This run uses the ASAP7 PDK with modified .lib files. The gates' delay, capacitance and power values were changed, so the results differ from those of the original ASAP7. The other PDK files (.lef, .gds, wire RC) are unchanged.

<file path="src/rtl/decode_pkg.sv">
// Shared opcode, control-bundle types and decode helpers for the vector ASIP decode stage.
package decode_pkg;

    localparam int OPC_W = 4;

    typedef enum logic [2:0] {
        OP_NOP   = 3'd0,
        OP_ADD   = 3'd1,
        OP_SUB   = 3'd2,
        OP_AND   = 3'd3,
        OP_OR    = 3'd4,
        OP_MOVI  = 3'd5,
        OP_LOAD  = 3'd6,
        OP_STORE = 3'd7
    } opcode_e;

    localparam logic [1:0] WRF_ALU = 2'b00;
    localparam logic [1:0] WRF_MEM = 2'b01;
    localparam logic [1:0] WRF_IMM = 2'b10;

    // Width-independent part of the execute bundle; rd and immediate travel alongside.
    typedef struct packed {
        logic       mem_write;
        logic [2:0] exop;
        logic [1:0] wrf;
        logic       overwrite_nz;
        logic       wen_sc;
        logic       wen_vec;
    } ctrl_bundle_t;

    function automatic opcode_e op_base(input logic [OPC_W-1:0] opc);
        return opcode_e'(opc[2:0]);
    endfunction

    function automatic logic op_is_vec(input logic [OPC_W-1:0] opc);
        return opc[3];
    endfunction

    function automatic ctrl_bundle_t decode_ctrl(input logic [OPC_W-1:0] opc);
        ctrl_bundle_t c;
        logic         vec;
        c   = '0;
        vec = op_is_vec(opc);
        case (op_base(opc))
            OP_ADD, OP_SUB, OP_AND, OP_OR: begin
                c.exop         = opc[2:0];
                c.wrf          = WRF_ALU;
                c.overwrite_nz = !vec;
                c.wen_sc       = !vec;
                c.wen_vec      = vec;
            end
            OP_MOVI: begin
                c.wrf     = WRF_IMM;
                c.wen_sc  = !vec;
                c.wen_vec = vec;
            end
            OP_LOAD: begin
                c.wrf     = WRF_MEM;
                c.wen_sc  = !vec;
                c.wen_vec = vec;
            end
            OP_STORE: c.mem_write = 1'b1;
            default: ;
        endcase
        return c;
    endfunction

endpackage

</file>
<file path="src/rtl/decoder_core.sv">
// Combinational instruction decode: control bundle plus one-hot read/write masks
// for the scalar and vector register files.
module decoder_core
    import decode_pkg::*;
#(
    parameter int INSTR_W = 16,
    parameter int REG_AW  = 4,
    parameter int IMM_W   = 8
) (
    input  logic [INSTR_W-1:0]      instr_i,
    output ctrl_bundle_t            ctrl_o,
    output logic [REG_AW-1:0]       rd_o,
    output logic [IMM_W-1:0]        imm_o,
    output logic [(1<<REG_AW)-1:0]  rmask_sc_o,
    output logic [(1<<REG_AW)-1:0]  rmask_vec_o,
    output logic [(1<<REG_AW)-1:0]  wmask_sc_o,
    output logic [(1<<REG_AW)-1:0]  wmask_vec_o
);
    localparam int NREG = 1 << REG_AW;

    logic [OPC_W-1:0]  opc;
    logic [REG_AW-1:0] rs1;
    logic [REG_AW-1:0] rs2;
    logic [NREG-1:0]   oh_rd;
    logic [NREG-1:0]   oh_rs1;
    logic [NREG-1:0]   oh_rs2;
    logic              vec;

    assign opc    = instr_i[INSTR_W-1 -: OPC_W];
    assign rd_o   = instr_i[INSTR_W-OPC_W-1 -: REG_AW];
    assign rs1    = instr_i[INSTR_W-OPC_W-REG_AW-1 -: REG_AW];
    assign rs2    = instr_i[INSTR_W-OPC_W-2*REG_AW-1 -: REG_AW];
    assign imm_o  = instr_i[IMM_W-1:0];

    assign oh_rd  = NREG'(1) << rd_o;
    assign oh_rs1 = NREG'(1) << rs1;
    assign oh_rs2 = NREG'(1) << rs2;

    assign vec    = op_is_vec(opc);
    assign ctrl_o = decode_ctrl(opc);

    // Memory addresses always come from the scalar file; store data follows the vector flag.
    always_comb begin
        rmask_sc_o  = '0;
        rmask_vec_o = '0;
        case (op_base(opc))
            OP_ADD, OP_SUB, OP_AND, OP_OR: begin
                if (vec) rmask_vec_o = oh_rs1 | oh_rs2;
                else     rmask_sc_o  = oh_rs1 | oh_rs2;
            end
            OP_LOAD: rmask_sc_o = oh_rs1;
            OP_STORE: begin
                if (vec) begin
                    rmask_sc_o  = oh_rs1;
                    rmask_vec_o = oh_rd;
                end else begin
                    rmask_sc_o  = oh_rs1 | oh_rd;
                end
            end
            default: ;
        endcase
    end

    assign wmask_sc_o  = ctrl_o.wen_sc  ? oh_rd : '0;
    assign wmask_vec_o = ctrl_o.wen_vec ? oh_rd : '0;

endmodule

</file>
<file path="src/rtl/decode_stage_pipe.sv">
// Pipelined decode stage: registered ID/EX slot with valid/ready handshakes and a
// per-register scoreboard for the scalar and vector files.
module decode_stage_pipe
    import decode_pkg::*;
#(
    parameter int INSTR_W = 16,
    parameter int REG_AW  = 4,
    parameter int IMM_W   = 8,
    parameter int EXOP_W  = 3
) (
    input  logic                clk,
    input  logic                reset,
    input  logic                in_valid,
    output logic                in_ready,
    input  logic [INSTR_W-1:0]  instruction,
    input  logic                flush,
    output logic                out_valid,
    input  logic                out_ready,
    output logic                MemoryWrite,
    output logic [EXOP_W-1:0]   ExecuteOp,
    output logic [1:0]          WriteRegFrom,
    output logic                OverwriteNZ,
    output logic [REG_AW-1:0]   RegToWrite,
    output logic [IMM_W-1:0]    Immediate,
    output logic                RegWriteEnSc,
    output logic                RegWriteEnVec,
    input  logic                wb_sc_valid,
    input  logic [REG_AW-1:0]   wb_sc_addr,
    input  logic                wb_vec_valid,
    input  logic [REG_AW-1:0]   wb_vec_addr
);
    localparam int NREG = 1 << REG_AW;

    ctrl_bundle_t      dec_ctrl;
    logic [REG_AW-1:0] dec_rd;
    logic [IMM_W-1:0]  dec_imm;
    logic [NREG-1:0]   rmask_sc, rmask_vec, wmask_sc, wmask_vec;

    logic              valid_q, valid_d;
    ctrl_bundle_t      ctrl_q, ctrl_d;
    logic [REG_AW-1:0] rd_q, rd_d;
    logic [IMM_W-1:0]  imm_q, imm_d;
    logic [NREG-1:0]   pend_sc_q, pend_sc_d;
    logic [NREG-1:0]   pend_vec_q, pend_vec_d;

    logic [NREG-1:0]   slot_sc, slot_vec;
    logic              hazard, load, issue;

    decoder_core #(
        .INSTR_W (INSTR_W),
        .REG_AW  (REG_AW),
        .IMM_W   (IMM_W)
    ) u_dec (
        .instr_i     (instruction),
        .ctrl_o      (dec_ctrl),
        .rd_o        (dec_rd),
        .imm_o       (dec_imm),
        .rmask_sc_o  (rmask_sc),
        .rmask_vec_o (rmask_vec),
        .wmask_sc_o  (wmask_sc),
        .wmask_vec_o (wmask_vec)
    );

    assign slot_sc  = (valid_q && ctrl_q.wen_sc)  ? (NREG'(1) << rd_q) : '0;
    assign slot_vec = (valid_q && ctrl_q.wen_vec) ? (NREG'(1) << rd_q) : '0;

    // Registered scoreboard only: a retirement is seen by the hazard check one cycle later.
    assign hazard = |((rmask_sc  | wmask_sc)  & (pend_sc_q  | slot_sc)) ||
                    |((rmask_vec | wmask_vec) & (pend_vec_q | slot_vec));

    assign in_ready = !flush && !hazard && (!valid_q || out_ready);
    assign load     = in_valid && in_ready;
    assign issue    = valid_q && out_ready && !flush;

    always_comb begin
        valid_d = !flush && (load || (valid_q && !out_ready));
        ctrl_d  = ctrl_q;
        rd_d    = rd_q;
        imm_d   = imm_q;
        if (load) begin
            ctrl_d = dec_ctrl;
            rd_d   = dec_rd;
            imm_d  = dec_imm;
        end
    end

    // Set is applied after clear so a same-cycle issue on a retiring register keeps it pending.
    always_comb begin
        pend_sc_d  = pend_sc_q;
        pend_vec_d = pend_vec_q;
        if (wb_sc_valid)  pend_sc_d  = pend_sc_d  & ~(NREG'(1) << wb_sc_addr);
        if (wb_vec_valid) pend_vec_d = pend_vec_d & ~(NREG'(1) << wb_vec_addr);
        if (issue) begin
            pend_sc_d  = pend_sc_d  | slot_sc;
            pend_vec_d = pend_vec_d | slot_vec;
        end
    end

    always_ff @(posedge clk or negedge reset) begin
        if (!reset) begin
            valid_q    <= 1'b0;
            ctrl_q     <= '0;
            rd_q       <= '0;
            imm_q      <= '0;
            pend_sc_q  <= '0;
            pend_vec_q <= '0;
        end else begin
            valid_q    <= valid_d;
            ctrl_q     <= ctrl_d;
            rd_q       <= rd_d;
            imm_q      <= imm_d;
            pend_sc_q  <= pend_sc_d;
            pend_vec_q <= pend_vec_d;
        end
    end

    assign out_valid     = valid_q;
    assign MemoryWrite   = ctrl_q.mem_write;
    assign ExecuteOp     = EXOP_W'(ctrl_q.exop);
    assign WriteRegFrom  = ctrl_q.wrf;
    assign OverwriteNZ   = ctrl_q.overwrite_nz;
    assign RegToWrite    = rd_q;
    assign Immediate     = imm_q;
    assign RegWriteEnSc  = ctrl_q.wen_sc;
    assign RegWriteEnVec = ctrl_q.wen_vec;

endmodule
</file>
<file path="config.mk">
export PLATFORM = asap7
export DESIGN_NAME = decode_stage_pipe
export DESIGN_NICKNAME = d
export VERILOG_FILES = /design/src/rtl/decode_pkg.sv /design/src/rtl/decoder_core.sv /design/src/rtl/decode_stage_pipe.sv
export SDC_FILE = /design/constraint.sdc
export NUM_CORES = 1
export LEC_CHECK = 0
export BUFFER_PORTS_ARGS = -buffer_cell BUFx2_ASAP7_75t_R
export CAP_MARGIN = 20
export CORE_UTILIZATION = 45
export CORNER = TC
export CTS_CLUSTER_DIAMETER = 25
export DETAILED_ROUTE_END_ITERATION = 8
export PLACE_DENSITY = 0.78
export SLEW_MARGIN = 20
export SYNTH_ARGS = -nofsm -noshare
export SYNTH_HDL_FRONTEND = slang
export SYNTH_SLANG_ARGS = --single-unit
export TC_NLDM_LIB_FILES = /design/modified/asap7sc7p5t_AO_RVT_TT_nldm_211120.lib /design/modified/asap7sc7p5t_INVBUF_RVT_TT_nldm_220122.lib /design/modified/asap7sc7p5t_OA_RVT_TT_nldm_211120.lib /design/modified/asap7sc7p5t_SIMPLE_RVT_TT_nldm_211120.lib /design/modified/asap7sc7p5t_SEQ_RVT_TT_nldm_220123.lib
</file>
<file path="constraint.sdc">
# times in ps, capacitances in fF
create_clock -name clk -period 890 [get_ports clk]
set_input_delay 89 -clock clk [delete_from_list [all_inputs] [get_ports clk]]
set_output_delay 89 -clock clk [all_outputs]
set_load 0.5 [all_outputs]
</file>
<file path="asap7_excerpts/config.mk">
# From asap7/config.mk (excerpt)
# The design's config.mk overrides what is set with ?=.
export DONT_USE_CELLS          = *x1p*_ASAP7* *xp*_ASAP7*
export DONT_USE_CELLS          += SDF* ICG*
export PLACE_DENSITY ?= 0.60
export MIN_ROUTING_LAYER       ?= M2
export MIN_CLK_ROUTING_LAYER   ?= M4
export MAX_ROUTING_LAYER       ?= M7
</file>
<file path="asap7_excerpts/tech.lef">
# From asap7/lef/asap7_tech_1x_201209.lef (excerpt)
LAYER M1
  TYPE ROUTING ;
  DIRECTION VERTICAL ;
  PITCH 0.036 ;
  WIDTH 0.018 ;
END M1
LAYER M2
  TYPE ROUTING ;
  DIRECTION HORIZONTAL ;
  WIDTH 0.018 ;
  PITCH 0.045 0.036 ;
END M2
LAYER M3
  TYPE ROUTING ;
  DIRECTION VERTICAL ;
  PITCH 0.036 ;
  WIDTH 0.018 ;
END M3
LAYER M4
  TYPE ROUTING ;
  DIRECTION HORIZONTAL ;
  PITCH 0.048 ;
  WIDTH 0.024 ;
END M4
LAYER M5
  TYPE ROUTING ;
  DIRECTION VERTICAL ;
  PITCH 0.048 ;
  WIDTH 0.024 ;
END M5
LAYER M6
  TYPE ROUTING ;
  DIRECTION HORIZONTAL ;
  PITCH 0.064 ;
  WIDTH 0.032 ;
END M6
LAYER M7
  TYPE ROUTING ;
  DIRECTION VERTICAL ;
  PITCH 0.064 ;
  WIDTH 0.032 ;
  TYPE ROUTING ;
  DIRECTION VERTICAL ;
END M7
# From asap7/lef/asap7sc7p5t_28_R_1x_220121a.lef (excerpt)
SITE asap7sc7p5t
  CLASS CORE ;
  SIZE 0.054 BY 0.270 ;
END asap7sc7p5t
</file>
<file path="asap7_excerpts/setRC.tcl">
# From asap7/setRC.tcl (excerpt)
# kohm/um and fF/um, for estimates until the routed wires are extracted.
set_layer_rc -layer M2 -resistance 4.62311E-02 -capacitance 1.84542E-01
set_layer_rc -layer M3 -resistance 3.63251E-02 -capacitance 1.53955E-01
set_layer_rc -layer M4 -resistance 2.03083E-02 -capacitance 1.89434E-01
set_layer_rc -layer M5 -resistance 1.93005E-02 -capacitance 1.71593E-01
set_layer_rc -layer M6 -resistance 1.18619E-02 -capacitance 1.76146E-01
set_layer_rc -layer M7 -resistance 1.25311E-02 -capacitance 1.47030E-01
set_wire_rc -signal -resistance 3.23151E-02 -capacitance 1.73323E-01
set_wire_rc -clock -resistance 5.13971E-02 -capacitance 1.44549E-01
</file>
<file path="asap7_excerpts/modified/cells.lib">
/* modified .lib: these are not the original PDK's values */
/* An excerpt, not the whole library; the values are the modified ones that the flow read. It holds,
   for a selection of cell families, the type with the most total area after synthesis of the first
   run. Some cells of the worst setup path after synthesis of the first run are included. Delay
   tables are given for some arcs of that path, cut to the rows and columns near its slews and
   loads. Where several tables fit an arc's edges, the slowest sets its delay; tables that set no
   delay on this path are left out. The other tables are samples, cut to their first index points.
   Units and nominal conditions, the same in each file, are given once. Everything else is left out.
   */
/* /design/modified/asap7sc7p5t_AO_RVT_TT_nldm_211120.lib (modified) */
library (asap7sc7p5t_AO_RVT_TT_nldm_211120) {
  delay_model : table_lookup;
  capacitive_load_unit (1,ff);
  leakage_power_unit : "1pW";
  time_unit : "1ps";
  voltage_unit : "1V";
  input_threshold_pct_fall : 50;
  input_threshold_pct_rise : 50;
  nom_voltage : 0.7;
  output_threshold_pct_fall : 50;
  output_threshold_pct_rise : 50;
  slew_lower_threshold_pct_fall : 10;
  slew_lower_threshold_pct_rise : 10;
  slew_upper_threshold_pct_fall : 90;
  slew_upper_threshold_pct_rise : 90;
  lu_table_template (delay_template_7x7_x1) {
    variable_1 : input_net_transition;
    variable_2 : total_output_net_capacitance;
  }
  power_lut_template (power_template_7x7_x1) {
    variable_1 : input_transition_time;
    variable_2 : total_output_net_capacitance;
  }
  cell (AO21x1_ASAP7_75t_R) {
    area : 0.08748;
    leakage_power () {
      value : 228.106;
    }
    pin (Y) {
      direction : output;
      function : "(A1 * A2) + (B)";
      internal_power () {
        related_pin : "B";
        when : "(!A1 * !A2)";
        rise_power (power_template_7x7_x1) {
          index_1 ("5, 10");
          index_2 ("0.72, 1.44, 2.88");
          values ( \
            "0.111179, 0.115639, 0.11929", \
            "0.106603, 0.110811, 0.114596" \
          );
        }
      }
    }
    pin (A1) {
      direction : input;
      capacitance : 0.695031;
    }
    pin (A2) {
      direction : input;
      capacitance : 0.712525;
    }
    pin (B) {
      direction : input;
      capacitance : 0.713421;
    }
  }
  cell (AO221x1_ASAP7_75t_R) {
    area : 0.1458;
    pin (Y) {
      direction : output;
      function : "(A1 * A2) + (B1 * B2) + (C)";
      timing () {
        related_pin : "B1";
        timing_sense : positive_unate;
        timing_type : combinational;
        when : "(A1 * !A2 * B2 * !C)";
        cell_rise (delay_template_7x7_x1) {
          index_1 ("5, 10, 20, 40");
          index_2 ("0.72, 1.44");
          values ( \
            "31.8082, 36.9862", \
            "33.7809, 38.9491", \
            "38.1792, 43.3276", \
            "45.9398, 51.1882" \
          );
        }
      }
    }
    pin (A1) {
      direction : input;
      capacitance : 0.589888;
    }
    pin (A2) {
      direction : input;
      capacitance : 0.547007;
    }
    pin (B1) {
      direction : input;
      capacitance : 0.647295;
    }
    pin (B2) {
      direction : input;
      capacitance : 0.606193;
    }
    pin (C) {
      direction : input;
      capacitance : 0.602073;
    }
  }
}
/* /design/modified/asap7sc7p5t_INVBUF_RVT_TT_nldm_220122.lib (modified) */
library (asap7sc7p5t_INVBUF_RVT_TT_nldm_211120) {
  lu_table_template (delay_template_7x7_x1) {
    variable_1 : input_net_transition;
    variable_2 : total_output_net_capacitance;
  }
  cell (BUFx2_ASAP7_75t_R) {
    area : 0.0729;
    leakage_power () {
      value : 315.144;
    }
    pin (Y) {
      direction : output;
      function : "A";
    }
    pin (A) {
      direction : input;
      capacitance : 0.742648;
    }
  }
  cell (BUFx6f_ASAP7_75t_R) {
    area : 0.1458;
    pin (Y) {
      direction : output;
      function : "A";
      timing () {
        related_pin : "A";
        timing_sense : positive_unate;
        timing_type : combinational;
        cell_fall (delay_template_7x7_x1) {
          index_1 ("20, 40");
          index_2 ("5.76, 11.52, 23.04, 46.08");
          values ( \
            "34.0444, 39.5077, 49.2307, 67.7988", \
            "42.9233, 48.5764, 58.3792, 76.9228" \
          );
        }
      }
    }
    pin (A) {
      direction : input;
      capacitance : 1.67199;
    }
  }
  cell (INVx1_ASAP7_75t_R) {
    area : 0.04374;
    leakage_power () {
      value : 93.109;
    }
    pin (Y) {
      direction : output;
      function : "!A";
      timing () {
        related_pin : "A";
        timing_sense : negative_unate;
        timing_type : combinational;
        cell_rise (delay_template_7x7_x1) {
          index_1 ("5, 10, 20");
          index_2 ("0.72, 1.44");
          values ( \
            "11.0514, 15.746", \
            "13.919, 18.5854", \
            "18.5491, 24.4298" \
          );
        }
      }
    }
    pin (A) {
      direction : input;
      capacitance : 0.843102;
    }
  }
}
/* /design/modified/asap7sc7p5t_OA_RVT_TT_nldm_211120.lib (modified) */
library (asap7sc7p5t_OA_RVT_TT_nldm_211120) {
  lu_table_template (delay_template_7x7_x1) {
    variable_1 : input_net_transition;
    variable_2 : total_output_net_capacitance;
  }
  power_lut_template (power_template_7x7_x1) {
    variable_1 : input_transition_time;
    variable_2 : total_output_net_capacitance;
  }
  cell (OAI21x1_ASAP7_75t_R) {
    area : 0.11664;
    leakage_power () {
      value : 177.908;
    }
    pin (Y) {
      direction : output;
      function : "(!A1 * !A2) + (!B)";
      timing () {
        related_pin : "B";
        timing_sense : negative_unate;
        timing_type : combinational;
        when : "(!A1 * A2)";
        cell_rise (delay_template_7x7_x1) {
          index_1 ("10, 20, 40");
          index_2 ("0.72, 1.44");
          values ( \
            "8.66688, 10.5169", \
            "11.4689, 13.9952", \
            "15.2563, 18.8555" \
          );
        }
      }
      internal_power () {
        related_pin : "B";
        when : "(!A1 * A2)";
        rise_power (power_template_7x7_x1) {
          index_1 ("5, 10, 20");
          index_2 ("0.72, 1.44");
          values ( \
            "0.391018, 0.395218", \
            "0.379629, 0.387235", \
            "0.374679, 0.376902" \
          );
        }
      }
    }
    pin (A1) {
      direction : input;
      capacitance : 1.26814;
    }
    pin (A2) {
      direction : input;
      capacitance : 1.08585;
    }
    pin (B) {
      direction : input;
      capacitance : 1.42579;
    }
  }
}
/* /design/modified/asap7sc7p5t_SIMPLE_RVT_TT_nldm_211120.lib (modified) */
library (asap7sc7p5t_SIMPLE_RVT_TT_nldm_211120) {
  lu_table_template (delay_template_7x7_x1) {
    variable_1 : input_net_transition;
    variable_2 : total_output_net_capacitance;
  }
  cell (AND3x1_ASAP7_75t_R) {
    area : 0.08748;
    leakage_power () {
      value : 129.98;
    }
    pin (Y) {
      direction : output;
      function : "(A * B * C)";
    }
    pin (A) {
      direction : input;
      capacitance : 0.678218;
    }
    pin (B) {
      direction : input;
      capacitance : 0.635967;
    }
    pin (C) {
      direction : input;
      capacitance : 0.635133;
    }
  }
  cell (AND5x1_ASAP7_75t_R) {
    area : 0.11664;
    pin (Y) {
      direction : output;
      function : "(A * B * C * D * E)";
      timing () {
        related_pin : "E";
        timing_sense : positive_unate;
        timing_type : combinational;
        cell_rise (delay_template_7x7_x1) {
          index_1 ("10, 20, 40");
          index_2 ("5.76, 11.52");
          values ( \
            "76.405, 105.598", \
            "78.3784, 107.562", \
            "81.5438, 110.75" \
          );
        }
      }
    }
    pin (A) {
      direction : input;
      capacitance : 0.592772;
    }
    pin (B) {
      direction : input;
      capacitance : 0.537811;
    }
    pin (C) {
      direction : input;
      capacitance : 0.536744;
    }
    pin (D) {
      direction : input;
      capacitance : 0.538399;
    }
    pin (E) {
      direction : input;
      capacitance : 0.580778;
    }
  }
  cell (NAND2x1_ASAP7_75t_R) {
    area : 0.08748;
    leakage_power () {
      value : 163.312;
    }
    pin (Y) {
      direction : output;
      function : "(!A) + (!B)";
      timing () {
        related_pin : "A";
        timing_sense : negative_unate;
        timing_type : combinational;
        cell_rise (delay_template_7x7_x1) {
          index_1 ("40, 80");
          index_2 ("2.88, 5.76");
          values ( \
            "59.4686, 80.885", \
            "81.3114, 107.942" \
          );
        }
      }
    }
    pin (A) {
      direction : input;
      capacitance : 1.03969;
    }
    pin (B) {
      direction : input;
      capacitance : 1.03985;
    }
  }
  cell (NOR2x1_ASAP7_75t_R) {
    area : 0.08748;
    leakage_power () {
      value : 157.561;
    }
    pin (Y) {
      direction : output;
      function : "(!A * !B)";
      timing () {
        related_pin : "A";
        timing_sense : negative_unate;
        timing_type : combinational;
        cell_rise (delay_template_7x7_x1) {
          index_1 ("5, 10");
          index_2 ("0.72, 1.44");
          values ( \
            "16.0483, 20.8997", \
            "18.6483, 23.538" \
          );
        }
      }
    }
    pin (A) {
      direction : input;
      capacitance : 1.38188;
    }
    pin (B) {
      direction : input;
      capacitance : 1.40371;
    }
  }
  cell (OR2x2_ASAP7_75t_R) {
    area : 0.08748;
    pin (Y) {
      direction : output;
      function : "(A) + (B)";
      timing () {
        related_pin : "A";
        timing_sense : positive_unate;
        timing_type : combinational;
        cell_rise (delay_template_7x7_x1) {
          index_1 ("80, 160");
          index_2 ("1.44, 2.88");
          values ( \
            "45.6654, 49.9084", \
            "59.1871, 63.7844" \
          );
        }
      }
    }
    pin (A) {
      direction : input;
      capacitance : 0.73474;
    }
    pin (B) {
      direction : input;
      capacitance : 0.755108;
    }
  }
  cell (OR4x1_ASAP7_75t_R) {
    area : 0.10206;
    leakage_power () {
      value : 185.648;
    }
    pin (Y) {
      direction : output;
      function : "(A) + (B) + (C) + (D)";
    }
    pin (A) {
      direction : input;
      capacitance : 0.864454;
    }
    pin (B) {
      direction : input;
      capacitance : 0.80019;
    }
    pin (C) {
      direction : input;
      capacitance : 0.794277;
    }
    pin (D) {
      direction : input;
      capacitance : 0.822486;
    }
  }
  cell (TIEHIx1_ASAP7_75t_R) {
    area : 0.04374;
    leakage_power () {
      value : 1.87642;
    }
    pin (H) {
      direction : output;
      function : "1";
    }
  }
}
/* /design/modified/asap7sc7p5t_SEQ_RVT_TT_nldm_220123.lib (modified) */
library (asap7sc7p5t_SEQ_RVT_TT_nldm_220123) {
  lu_table_template (delay_template_7x7) {
    variable_1 : input_net_transition;
    variable_2 : total_output_net_capacitance;
  }
  power_lut_template (passive_power_template_7x1) {
    variable_1 : input_transition_time;
  }
  cell (DFFASRHQNx1_ASAP7_75t_R) {
    area : 0.37908;
    leakage_power () {
      value : 675.219;
    }
    pin (QN) {
      direction : output;
      function : "IQN";
      timing () {
        related_pin : "CLK";
        timing_sense : non_unate;
        timing_type : rising_edge;
        cell_fall (delay_template_7x7) {
          index_1 ("5, 10, 20");
          index_2 ("1.44, 2.88, 5.76");
          values ( \
            "97.0821, 112.251, 134.678", \
            "99.9627, 115.139, 137.565", \
            "105.572, 120.751, 143.182" \
          );
        }
      }
    }
    pin (CLK) {
      direction : input;
      capacitance : 0.495302;
      internal_power () {
        when : "(!D * !RESETN * !SETN * !QN)";
        rise_power (passive_power_template_7x1) {
          index_1 ("5, 10, 20");
          values ( \
            "0.37382, 0.369751, 0.362919" \
          );
        }
      }
    }
    pin (D) {
      direction : input;
      capacitance : 0.600997;
    }
    pin (RESETN) {
      direction : input;
      capacitance : 0.791575;
    }
    pin (SETN) {
      direction : input;
      capacitance : 1.15501;
    }
    ff (IQN,IQNN) {
      clear : "!SETN";
      clocked_on : "CLK";
      next_state : "!D";
      preset : "!RESETN";
    }
  }
}
</file>
Results with the modified .lib:
## Word-level counts from Yosys, hierarchy flattened

Cells that the tools add are included.
Widths: inputs -> output; s select.

| word-level totals | value |
|---|---|
| output and inout port bits | 23 |
| flip-flop bits (word level) | 54 |
| input port bits | 31 |
| logic and storage cells | 78 |

| cells by class | value |
|---|---|
| equality and inequality tests | 7 |
| bitwise gates (word level) | 14 |
| reductions and logical operators | 21 |
| shift operators | 6 |
| muxes and demuxes | 19 |

Operators by type and width:

| kind | number |
|---|---|
| $mux 16 | 12 |
| $or 16x16->16 | 8 |
| $shl 1x4->16 const A | 6 |
| $and 16x16->16 | 4 |
| $pmux 16 s3 | 1 |
| $not 16->16 | 2 |
| $pmux 16 s2 | 1 |
| $reduce_or 16->1 | 2 |
| $eq 3x3->1 const B | 4 |
| $logic_and 1x1->1 | 9 |
| $eq 3x2->1 const B | 2 |
| $reduce_or 6->1 | 1 |
| $logic_not 1->1 | 5 |
| $pmux 2 s2 | 1 |
| $reduce_or 4->1 | 1 |
| $eq 3x1->1 const B | 1 |
| $logic_or 1x1->1 | 3 |
| $mux 3 | 1 |
| $mux 1 | 2 |
| $mux 2 | 1 |

## Logic depth before layout (Yosys ltp)

Gate-level depths: netlist of the first run.

| depth | value |
|---|---|
| depth after elaboration | 14 |
| mapped depth | 13 |
| mapped depth without buffers | 9 |

## Cells and area by module

A second synthesis of the first run with hierarchy kept.

| unflattened totals | value |
|---|---|
| cells, all modules | 582 |
| area total of the unflattened synthesis | 71.500 um^2 |

Modules (own cells, without submodules):

| module | instances | area each (um^2) | cells an instance | sequential area each (um^2) |
|---|---|---|---|---|
| decode_stage_pipe | 1 | 51.278 | 377 | 20.470 |
| decoder_core | 1 | 20.222 | 205 | 0.000 |

## Least setup slack after synthesis of the first run

Ideal clock, no wire load.

| path | value |
|---|---|
| path type | reg-to-reg |
| from | register rd_q[1], in the netlist RegToWrite[1] |
| to | register ctrl_q (netlist bit RegWriteEnVec) |
| required time | 844.6 ps |
| data arrival time | 634.3 ps |
| cell stages (with the launch flop) | 12 |
| setup slack | 210.3 ps |
| cell sequence | DFFASRHQNx1 -> BUFx2 -> NAND2x1 -> OR2x2 -> AO221x1 -> AND5x1 -> NAND3x1 -> OR4x1 -> BUFx6f -> BUFx6f -> OR4x1 -> OAI21x1 |

| on the way | value |
|---|---|
| longest elaborated chain between the ends | 10 |
| elaborated cells between the ends (all ways) | 14 |
| those cells by class | shift: 1; mux: 2; bitwise: 4; reduce/logical: 7 |

Ends and longest elaborated chain:

| element | RTL line | RTL |
|---|---|---|
| start: declaration | decode_stage_pipe.sv:41 | `logic [REG_AW-1:0] rd_q, rd_d;` |
| start signal: assignment | decode_stage_pipe.sv:110 | `rd_q <= rd_d;` |
| $shl 1x4->16 (*) | decode_stage_pipe.sv:64, decode_stage_pipe.sv:65 |  |
| $mux 16, on equally long branches | decode_stage_pipe.sv:64, decode_stage_pipe.sv:65 |  |
| $or 16x16->16, on equally long branches | decode_stage_pipe.sv:68, decode_stage_pipe.sv:69 |  |
| $and 16x16->16, on equally long branches | decode_stage_pipe.sv:68, decode_stage_pipe.sv:69 |  |
| $reduce_or 16->1, on equally long branches | decode_stage_pipe.sv:68, decode_stage_pipe.sv:69 |  |
| $logic_or 1x1->1 (*) | decode_stage_pipe.sv:68 | `assign hazard = \|((rmask_sc \| wmask_sc) & (pend_sc_q \| slot_sc)) \|\|` |
| $logic_not 1->1 (*) | decode_stage_pipe.sv:71 | `assign in_ready = !flush && !hazard && (!valid_q \|\| out_ready);` |
| $logic_and 1x1->1 (*) (2 in a row) | decode_stage_pipe.sv:71 |  |
| $logic_and 1x1->1 (*) | decode_stage_pipe.sv:72 | `assign load = in_valid && in_ready;` |
| end signal: assignment | decode_stage_pipe.sv:109 | `ctrl_q <= ctrl_d;` |
| end: declaration | decode_stage_pipe.sv:40 | `ctrl_bundle_t ctrl_q, ctrl_d;` |

Mark *: on every way between the ends. The rest lies on a longest branch, timed or not.
A chain may end at the register's enable or synchronous reset.

## Worst setup path in the final report of the first run

| path | value |
|---|---|
| from | register rd_q[1], in the netlist RegToWrite[1] |
| to | output port in_ready |

| on the way | value |
|---|---|
| longest elaborated chain between the ends | 9 |
| elaborated cells between the ends (all ways) | 13 |
| those cells by class | shift: 1; mux: 2; bitwise: 4; reduce/logical: 6 |

Ends and longest elaborated chain:

| element | RTL line | RTL |
|---|---|---|
| $shl 1x4->16 (*) | decode_stage_pipe.sv:64, decode_stage_pipe.sv:65 |  |
| $mux 16, on equally long branches | decode_stage_pipe.sv:64, decode_stage_pipe.sv:65 |  |
| $or 16x16->16, on equally long branches | decode_stage_pipe.sv:68, decode_stage_pipe.sv:69 |  |
| $and 16x16->16, on equally long branches | decode_stage_pipe.sv:68, decode_stage_pipe.sv:69 |  |
| $reduce_or 16->1, on equally long branches | decode_stage_pipe.sv:68, decode_stage_pipe.sv:69 |  |
| $logic_or 1x1->1 (*) | decode_stage_pipe.sv:68 |  |
| $logic_not 1->1 (*) | decode_stage_pipe.sv:71 |  |
| $logic_and 1x1->1 (*) (2 in a row) | decode_stage_pipe.sv:71 |  |
| end: declaration | decode_stage_pipe.sv:14 | `output logic in_ready,` |

Marked as above.

## The excerpt's cells in the synthesized netlist of the first run

Cells by type:

| library cell | number | total area (um^2) |
|---|---|---|
| DFFASRHQNx1 | 54 | 20.470 |
| OAI21x1 | 30 | 3.499 |
| AO21x1 | 35 | 3.062 |
| OR4x1 | 30 | 3.062 |
| INVx1 | 54 | 2.362 |
| AND3x1 | 26 | 2.274 |
| NOR2x1 | 24 | 2.100 |
| BUFx2 | 22 | 1.604 |
| NAND2x1 | 17 | 1.487 |
| AND5x1 | 8 | 0.933 |
| AO221x1 | 4 | 0.583 |
| BUFx6f | 3 | 0.437 |
| OR2x2 | 4 | 0.350 |
| TIEHIx1 | 1 | 0.044 |
| other types (27) | 178 | 20.674 |
| total | 490 | 62.942 |

## Slew, load and delay along the worst setup path after synthesis of the first run

Ideal clock, no wire load.

| launch | value |
|---|---|
| path type | reg-to-reg |
| launch clock arrival | 0.0 ps |

Arcs:

| library cell | arc | edge in and out | input transition (ps) | output load (fF) | arc delay (ps) |
|---|---|---|---|---|---|
| DFFASRHQNx1 | CLK to QN | rise to fall | 0.0 | 3.36 | 113.1 |
| BUFx2 | A to Y | fall to fall | 68.9 | 9.50 | 75.2 |
| NAND2x1 | A to Y | fall to rise | 53.9 | 4.32 | 78.7 |
| OR2x2 | A to Y | rise to rise | 97.3 | 0.65 | 46.2 |
| AO221x1 | B1 to Y | rise to rise | 13.0 | 0.58 | 34.1 |
| AND5x1 | E to Y | rise to rise | 17.6 | 1.27 | 55.1 |
| NAND3x1 | C to Y | rise to fall | 26.6 | 1.60 | 28.7 |
| OR4x1 | B to Y | fall to fall | 41.0 | 1.67 | 57.0 |
| BUFx6f | A to Y | fall to fall | 25.2 | 12.74 | 42.9 |
| BUFx6f | A to Y | fall to fall | 28.1 | 8.03 | 39.8 |
| OR4x1 | C to Y | fall to fall | 20.7 | 1.43 | 51.8 |
| OAI21x1 | B to Y | fall to rise | 23.5 | 0.60 | 11.7 |

| at the end point | value |
|---|---|
| data arrival time | 634.3 ps |
| required time | 844.6 ps |
| setup slack | 210.3 ps |

Results with the modified .lib:
==> results of run 1 <==
sequential cells by signal (all words and copies together) (netlist names):
name,flops
Immediate,8
out_valid,1
OverwriteNZ,1
WriteRegFrom,2
RegWriteEnVec,1
pend_sc_q,16
ExecuteOp,3
pend_vec_q,16
RegToWrite,4
RegWriteEnSc,1
MemoryWrite,1
worst paths after layout:
path                               start      endpoint  cells after the start
min in group clk                   flush     out_valid                      2
min reg2reg                 ExecuteOp[2]  ExecuteOp[2]                      1
min                                reset  Immediate[5]                      3
max in group asynchronous          reset     out_valid                      5
max                        RegToWrite[1]      in_ready                      9
max reg2reg                RegToWrite[1]  Immediate[2]                     10
cells by family (layout without fill, tap and decap cells):
family | Yosys count | count (layout) | synth area share [%]
simple gates | 173 | 173 | 26.5
other cells | 1 | 54 | 0.0695
compound gates | 171 | 171 | 32.0
buf+inv | 91 | 133 | 8.85
flops | 54 | 54 | 32.5
final cells by class:
| cell class | count | area [um^2] |
|---|---|---|
| multi-input cells | 344 | 36.9 |
| flip-flops and latches | 54 | 20.5 |
| clock inverters | 3 | 0.496 |
| inverters | 60 | 2.71 |
| clock buffers | 5 | 0.510 |
| fillers | 711 | 65.6 |
| well taps | 86 | 2.51 |
| tie cells | 54 | 2.36 |
| repair buffers | 65 | 5.19 |
stage by stage:
stage	power, mW	setup slack, ps	cells	utilization (%)
global route	0.337	10.2	671	52.0
detailed placement	0.285	50.9	660	50.9
global placement	0.284	73.5	660	50.9
finish	0.327	32.2	671	52.0
CTS	0.326	38.8	668	51.6
floorplan	0.249	210	543	-
worst reg2reg max path: cells and delay by family, from the launching register on:
kind	cells	stage delay [ps]
buffers and inverters	2	182
AND/OR/NAND/NOR	4	318
AO/OA/AOI/OAI	4	158
flip-flops	1	173
cell usage after synthesis, types with 14 or more instances:
cell	number	share of area, %
AND2x2	23	3.2
AND3x1	26	3.6
AO21x1	35	4.9
AO32x1	26	4.8
AOI21x1	14	2.6
BUFx2	22	2.5
DFFASRHQNx1	54	33
INVx1	54	3.8
NAND2x1	17	2.4
NOR2x1	24	3.3
OA21x2	22	3.6
OAI21x1	30	5.6
OAI22x1	15	3.5
OR4x1	30	4.9
report_power, final:
group	total (mW)	internal [mW]	switching (mW)	leakage [nW]
registers	0.142	0.121	0.0209	20.4
logic	0.142	0.0586	0.0829	67.7
clock network	0.0433	0.0141	0.0292	2.01
total	0.327	0.194	0.133	90.1
timing repair:
action	4_1_cts	5_1_grt
setup buffers	0	0
hold buffers	0	1
hold endpoints to repair	0	7
metal layers:
| layer | track usage (%) | vias up | wire [um] |
|---|---|---|---|
| M7 | 0 | - | 0 |
| M6 | 0 | 0 | 2 |
| M5 | 2.30 | 2 | 45 |
| M4 | 3.61 | 65 | 239 |
| M3 | 20.8 | 569 | 800 |
| M2 | 23.0 | 2856 | 537 |
| M1 | - | 1977 | - |
==> metrics, run 1 <==
status=finished, final reports clean; Worst Path Required=801 ps; fin. max-slew vios=0; clock tree root driver cell=BUFx4; Slew @ Worst Pin=170 ps; CTS H-Tree Depth=2; crit path capture type=output pin; commonest non-fill, non-tap cells in the layout=54 x DFFASRHQNx1, 54 x TIEHIx1, 54 x INVx1, 54 x BUFx2, 35 x AO21x1; RSZ-0062 raised after global routing=false; ANT nets after route=0; P_leak=90.1 nW; Routed WL=1630 um; synthesized area=62.9 um^2; first-pass GRT wire length=2520 um; chip height=13.8 um; core outline area=137 um^2; row cnt=43; post-synthesis instance total=490; DIE AREA=191 um^2; # DRC=0; CTS Buf Count=5; CTS clk-pin slew, worst paths=52 ps; Worst Hold Class=in -> async; Area Growth Syn to Fin=13.0%; I/O pins=54; Hold Fails Final Rpt=0; pwr dens=4600 mW/mm^2; WS Path Type=reg -> out; Setup-failing EPs final=0; headroom to the max-slew limit=46.9%; Tot GR Track Use=10.2%; vias=5,469; ant diodes=0; Period minus WS final=858 ps; Setup TNS Final=0 ps; delay-heaviest family, CP=simple AND/OR/NAND/NOR gates; FFs w/ async S/R, synth=100%; layout cell share with drive strength beyond 1=25.1%; crit path cell chain=INVx2 > NAND2x1 > OAI21x1 > AO32x1 > OR4x1 > AO21x1 > OR3x1 > NOR2x1 > BUFx2; Final Net Count=615; Hold Worst Slack=4.64 ps; Period Utilization, post-route=96.4%; worst-case clock buffer depth=2; Area after DPL=69.6 um^2; R2R setup slack=37 ps; yosys warns=1; Max Cap Viol=0; Post-CTS Resized=0; fmax=1.17 GHz; critical path's slowest cell=DFFASRHQNx1; vias in the first global route=4,904; mean post-synth cell area=0.128 um^2; first drt pass iteration count=4; GR Overflow Total=0; routed vias/inst=8.15; CTS sink count=54; CTS tree=done; Top FF cell, synth=DFFASRHQNx1; dpl hpwl=1280 um; Clock Skews=8.86 ps; routability congestion estimate=0.650; crit start category=register; VDD IR max=1.74 mV; drt wl/cell=2.42 um; crit-path max FO=9; synth unique cells=41; post-synthesis sequential area ratio=32.5%; Initial DRC Count=216; worst skew pair latency=100 ps; WP data arrival=769 ps; fin area=71.1 um^2; IO Port Bufs=53; FF+latch count, synth=54; CP Buf/Inv Count=2; Worst path max stage delay=173 ps; Starting Density=46.1%; largest net degree at the start of global routing=55; Die X=13.8 um
Note: power is estimated with default switching activity, not from simulation.
==> run 2: changes to the inputs <==
--- a/config.mk
+++ b/config.mk
@@ -6,12 +6,11 @@
 export NUM_CORES = 1
 export LEC_CHECK = 0
 export BUFFER_PORTS_ARGS = -buffer_cell BUFx2_ASAP7_75t_R
-export CAP_MARGIN = 20
-export CORE_UTILIZATION = 45
+export CORE_UTILIZATION = 30
 export CORNER = TC
 export CTS_CLUSTER_DIAMETER = 25
 export DETAILED_ROUTE_END_ITERATION = 8
-export PLACE_DENSITY = 0.78
+export PLACE_DENSITY = 0.6
 export SLEW_MARGIN = 20
 export SYNTH_ARGS = -nofsm -noshare
 export SYNTH_HDL_FRONTEND = slang
==> constraint.sdc (replaced) <==
# times in ps, capacitances in fF
create_clock -name clk -period 890 [get_ports clk]
set_input_delay 178 -clock clk [delete_from_list [all_inputs] [get_ports clk]]
set_output_delay 178 -clock clk [all_outputs]
set_load 0.5 [all_outputs]
Results with the modified .lib:
==> run 2 against run 1 <==
Against the previous run:
- critical endpoint unchanged
- sequential power hardly changed
- maximum frequency fell by 1.6%
- die area grew 42%
- largest cell class unchanged
- worst setup slack lost 14 ps
==> metrics, run 2 (synthesized netlist as in run 1, its figures left out) <==
ant diodes=0; core outline area=206 um^2; largest net degree at the start of global routing=38; reg2reg end=RegWriteEnSc; delay-heaviest family, CP=simple AND/OR/NAND/NOR gates; worst-case clock buffer depth=2; first-pass GRT wire length=2640 um; WP data arrival=694 ps; Routed WL=1780 um; R2R setup slack=160 ps; Area Growth Syn to Fin=14.5%; Period Utilization, post-route=97.9%; Clock Skews=6.97 ps; Setup-failing EPs final=0; Slew @ Worst Pin=184 ps; commonest non-fill, non-tap cells in the layout=54 x DFFASRHQNx1, 54 x TIEHIx1, 54 x INVx1; CTS sink count=54; vias=5,588; Worst Hold Class=in -> async; Hold Worst Slack=62.9 ps; drt wl/cell=2.56 um; total power=341 uW; P_leak=92.1 nW; Worst path max stage delay=177 ps; crit path capture type=output pin; ANT nets after route=0; CTS H-Tree Depth=2; crit start category=register; fin. max-slew vios=0; critical path startpoint=out_valid; chip height=16.5 um; crit path cell chain=NOR2x1 > AND5x1 > OA221x2 > AO221x1 > OR4x1 > AO21x1 > OR3x1 > NOR2x1 > BUFx2; layout cell share with drive strength beyond 1=26.2%; Tot GR Track Use=7.85%; row cnt=53; DIE AREA=272 um^2; WS Path Type=reg -> out; Period minus WS final=872 ps; Max Cap Viol=0; Initial DRC Count=199; VDD IR max=1.19 mV; Hold Fails Final Rpt=0; fin area=72.1 um^2; CTS tree=done; CTS Buf Count=5; routability congestion estimate=0.677; vias in the first global route=4,714; routed vias/inst=8.02; fmax=1.15 GHz; Worst path most repeated cell=NOR2x1; status=finished, final reports clean; dpl hpwl=1400 um; critical path's slowest cell=DFFASRHQNx1; CTS clk-pin slew, worst paths=51 ps; Area after DPL=70.7 um^2; pwr dens=4730 mW/mm^2; r2r startpoint=out_valid; RSZ-0062 raised after global routing=false; # DRC=0; GR Overflow Total=0; headroom to the max-slew limit=42.5%; clock tree root driver cell=BUFx4; Worst Path Required=712 ps; worst skew pair latency=98 ps; Setup TNS Final=0 ps; CP Capture Point=in_ready; fin util=34.9%; Final Net Count=621; CP Buf/Inv Count=1; Crit path depth=9; Die X=16.5 um; Starting Density=30.5%; first drt pass iteration count=4; reg2reg path depth=10; crit-path max FO=9; IO Port Bufs=53; I/O pins=54
[run 2: changes by cell type in the layout (fill, tap and decap cells not counted)]
cell,before,now
BUFx6f,0,2
BUFx2,54,53
NAND2x2,0,2
CKINVDCx5p33,1,0
INVx6,0,1
INVx4,2,0
BUFx10,0,1
NAND2x1,17,15
BUFx3,9,16
BUFx12,2,0
INVx3,0,1
[run 2: worst register-to-register path: stages, from the launching register on]
cell	delay (ps)
DFFASRHQNx1	177
NOR2x1	71
AND5x1	64
OA221x2	48
AO221x1	45
OR4x1	52
AO211x2	41
OR4x1	66
BUFx3	63
OR4x1	60
OAI21x1	13
[run 2: final cells by class]
cell class              instances  area (um^2)
fillers                      1020          134
tie cells                      54         2.36
well taps                     106         3.09
inverters                      60         2.71
multi-input cells             344         37.0
clock buffers                   6        0.714
clock inverters                 2        0.190
flip-flops and latches         54         20.5
repair buffers                 71         5.55
[run 2: per-layer routing]
metal | vias up | global-route usage [%] | wire (um) | share of wire [%]
M4 | 48 | 2.27 | 214 | 12
M6 | 0 | 0 | 2 | 0.11
M1 | 1989 | - | - | -
M7 | - | 0 | 0 | 0
M2 | 3063 | 20.1 | 714 | 40
M3 | 482 | 14.6 | 812 | 46
M5 | 6 | 1.45 | 38 | 2.1
[run 2: how the worst min path moves through the flow]
stage               startpoint               to  slack, ps  cells past startpoint
2_1_floorplan    pend_sc_q[13]    pend_sc_q[13]         91                      1
3_3_place_gp   WriteRegFrom[0]  WriteRegFrom[0]         95                      1
3_5_place_dp      ExecuteOp[2]     ExecuteOp[2]         96                      1
4_1_cts                  reset     Immediate[4]         64                      1
5_1_grt                  reset     Immediate[4]         64                      1
6_report                 reset     Immediate[4]         63                      1
[run 2: stage by stage]
stage	instances	setup WS (ps)
final	697	18.5
after global routing	697	5.13
after CTS	693	3.03
after detailed placement	685	33.1
after global placement	685	38.0
after floorplan	543	127
[run 2: power by group]
part           total [mW]  internal [mW]  leakage, nW  switching (mW)
Combinational       0.151         0.0644         69.2          0.0866
Sequential          0.143          0.122         20.4          0.0216
Clock              0.0465         0.0184         2.51          0.0281
Total               0.341          0.204         92.1           0.136
[run 2: what timing repair did]
item / CTS / global route
hold buffers: 0 / 0
setup buffers: 0 / 4
gates cloned: 0 / 0
pin swaps: 0 / 0
endpoints found under the setup margin: 1 / 1
gates resized for setup: 1 / 1
==> run 3: changes to the inputs <==
--- a/config.mk
+++ b/config.mk
@@ -5,7 +5,7 @@
 export SDC_FILE = /design/constraint.sdc
 export NUM_CORES = 1
 export LEC_CHECK = 0
-export BUFFER_PORTS_ARGS = -buffer_cell BUFx2_ASAP7_75t_R
+export BUFFER_PORTS_ARGS = -buffer_cell BUFx3_ASAP7_75t_R
 export CORE_UTILIZATION = 30
 export CORNER = TC
 export CTS_CLUSTER_DIAMETER = 25
Results with the modified .lib:
==> run 3 against run 2 <==
Against the previous run:
- routed wire length up 0.11%
- critical path depth unchanged
- worst setup slack worse by 0.33 ps
- register-to-register slack worse by 37 ps
- maximum frequency about the same
- critical path type unchanged
- critical endpoint unchanged
- largest power group unchanged
==> metrics, run 3 (synthesized netlist as in run 1, its figures left out) <==
P_leak=95.3 nW; row cnt=53; pwr dens=4740 mW/mm^2; routability congestion estimate=0.682; drt wl/cell=2.57 um; largest net degree at the start of global routing=55; # DRC=0; ANT nets after route=0; critical path startpoint=RegToWrite[2]; CTS Buf Count=5; GR Overflow Total=0; dpl hpwl=1390 um; reg2reg end=Immediate[2]; vias in the first global route=4,826; clock tree root driver cell=BUFx4; Area Growth Syn to Fin=15.0%; commonest non-fill, non-tap cell in the layout=BUFx3; status=finished, final reports clean; crit path capture type=output pin; Die X=16.5 um; cts hold-fix bufs=0; core outline area=206 um^2; RSZ-0062 raised after global routing=false; first drt pass iteration count=4; fin. max-slew vios=0; first-pass GRT wire length=2700 um; IO Port Bufs=53; Routed WL=1780 um; Setup TNS Final=0 ps; Initial DRC Count=300; routed vias/inst=8.22; r2r startpoint=RegToWrite[2]; reg2reg path depth=10; Period minus WS final=872 ps; fin area=72.4 um^2; ant diodes=0; chip height=16.5 um; fin util=35.1%; total power=343 uW; worst-case clock buffer depth=2; Worst Hold Class=in -> async; crit-path max FO=9; Slew @ Worst Pin=204 ps; crit start category=register; CTS tree=done; Setup-failing EPs final=0; CTS clk-pin slew, worst paths=48 ps; WS Path Type=reg -> out; Clock Skews=7.26 ps; Final Net Count=617; R2R setup slack=124 ps; CTS sink count=54; I/O pins=54; Tot GR Track Use=7.91%; DIE AREA=272 um^2; layout cell share with drive strength beyond 1=25.6%; vias=5,694; VDD IR max=1.28 mV; Period Utilization, post-route=98.0%; Area after DPL=71.3 um^2; worst skew pair latency=97 ps; CTS H-Tree Depth=2; headroom to the max-slew limit=36.4%; commonest non-fill, non-tap cells in the layout=66 x BUFx3, 54 x DFFASRHQNx1, 54 x TIEHIx1, 54 x INVx1, 35 x AO21x1; Hold Fails Final Rpt=0; Worst Path Required=712 ps; WP data arrival=694 ps; Starting Density=30.5%; Max Cap Viol=0; fmax=1.15 GHz
## run 3: area by class of cell
| cell class | count | area (um^2) |
|---|---|---|
| well taps | 106 | 3.09 |
| flip-flops and latches | 54 | 20.5 |
| repair buffers | 67 | 5.88 |
| clock buffers | 7 | 0.831 |
| multi-input cells | 344 | 36.9 |
| fillers | 1034 | 134 |
| clock inverters | 1 | 0.102 |
| inverters | 60 | 2.71 |
| tie cells | 54 | 2.36 |
## run 3: per-layer routing
| metal | up-vias | track usage, % | wire length, um |
|---|---|---|---|
| M3 | 542 | 14.3 | 792 |
| M1 | 1981 | - | - |
| M7 | - | 0 | 0 |
| M5 | 6 | 2.01 | 59 |
| M6 | 0 | 0 | 3 |
| M4 | 77 | 2.37 | 234 |
| M2 | 3088 | 20.2 | 692 |
## run 3: power by group
group | total [mW] | switching (mW) | internal [mW] | leakage (nW)
clock network | 0.0475 | 0.0270 | 0.0205 | 2.68
registers | 0.144 | 0.0223 | 0.122 | 20.4
logic | 0.152 | 0.0849 | 0.0667 | 72.2
## run 3: worst max-delay path: stages, from the launching register on
cell and delay [ps]:
DFFASRHQNx1 159, BUFx3 73, NAND2x1 84, OAI21x1 32, AO32x1 56, OR4x1 54, AO21x1 38, OR3x1 41
NOR2x1 25, BUFx3 31
## run 3: worst max-delay path by stage
stage,end,slack [ps],depth (start not counted)
2_1_floorplan,RegWriteEnVec,127,12
3_3_place_gp,in_ready,62,10
3_5_place_dp,in_ready,59,10
4_1_cts,in_ready,19,9
5_1_grt,in_ready,2,9
6_report,in_ready,18,9
## run 3: timing repair
action	in CTS	in global routing
endpoints found under the setup margin	1	1
gates cloned	0	0
gates resized for setup	1	0
setup buffers	0	1
endpoints found under the hold margin	0	0
## run 3: through the flow
step / hold slack (ps) / instances / setup WS (ps)
after global routing: 89.3 / 693 / 2.28
after floorplan: 91.5 / 543 / 127
after detailed placement: 97.0 / 684 / 58.5
final: 89.0 / 693 / 18.2
after CTS: 89.8 / 692 / 19.3
after global placement: 95.7 / 684 / 62.5
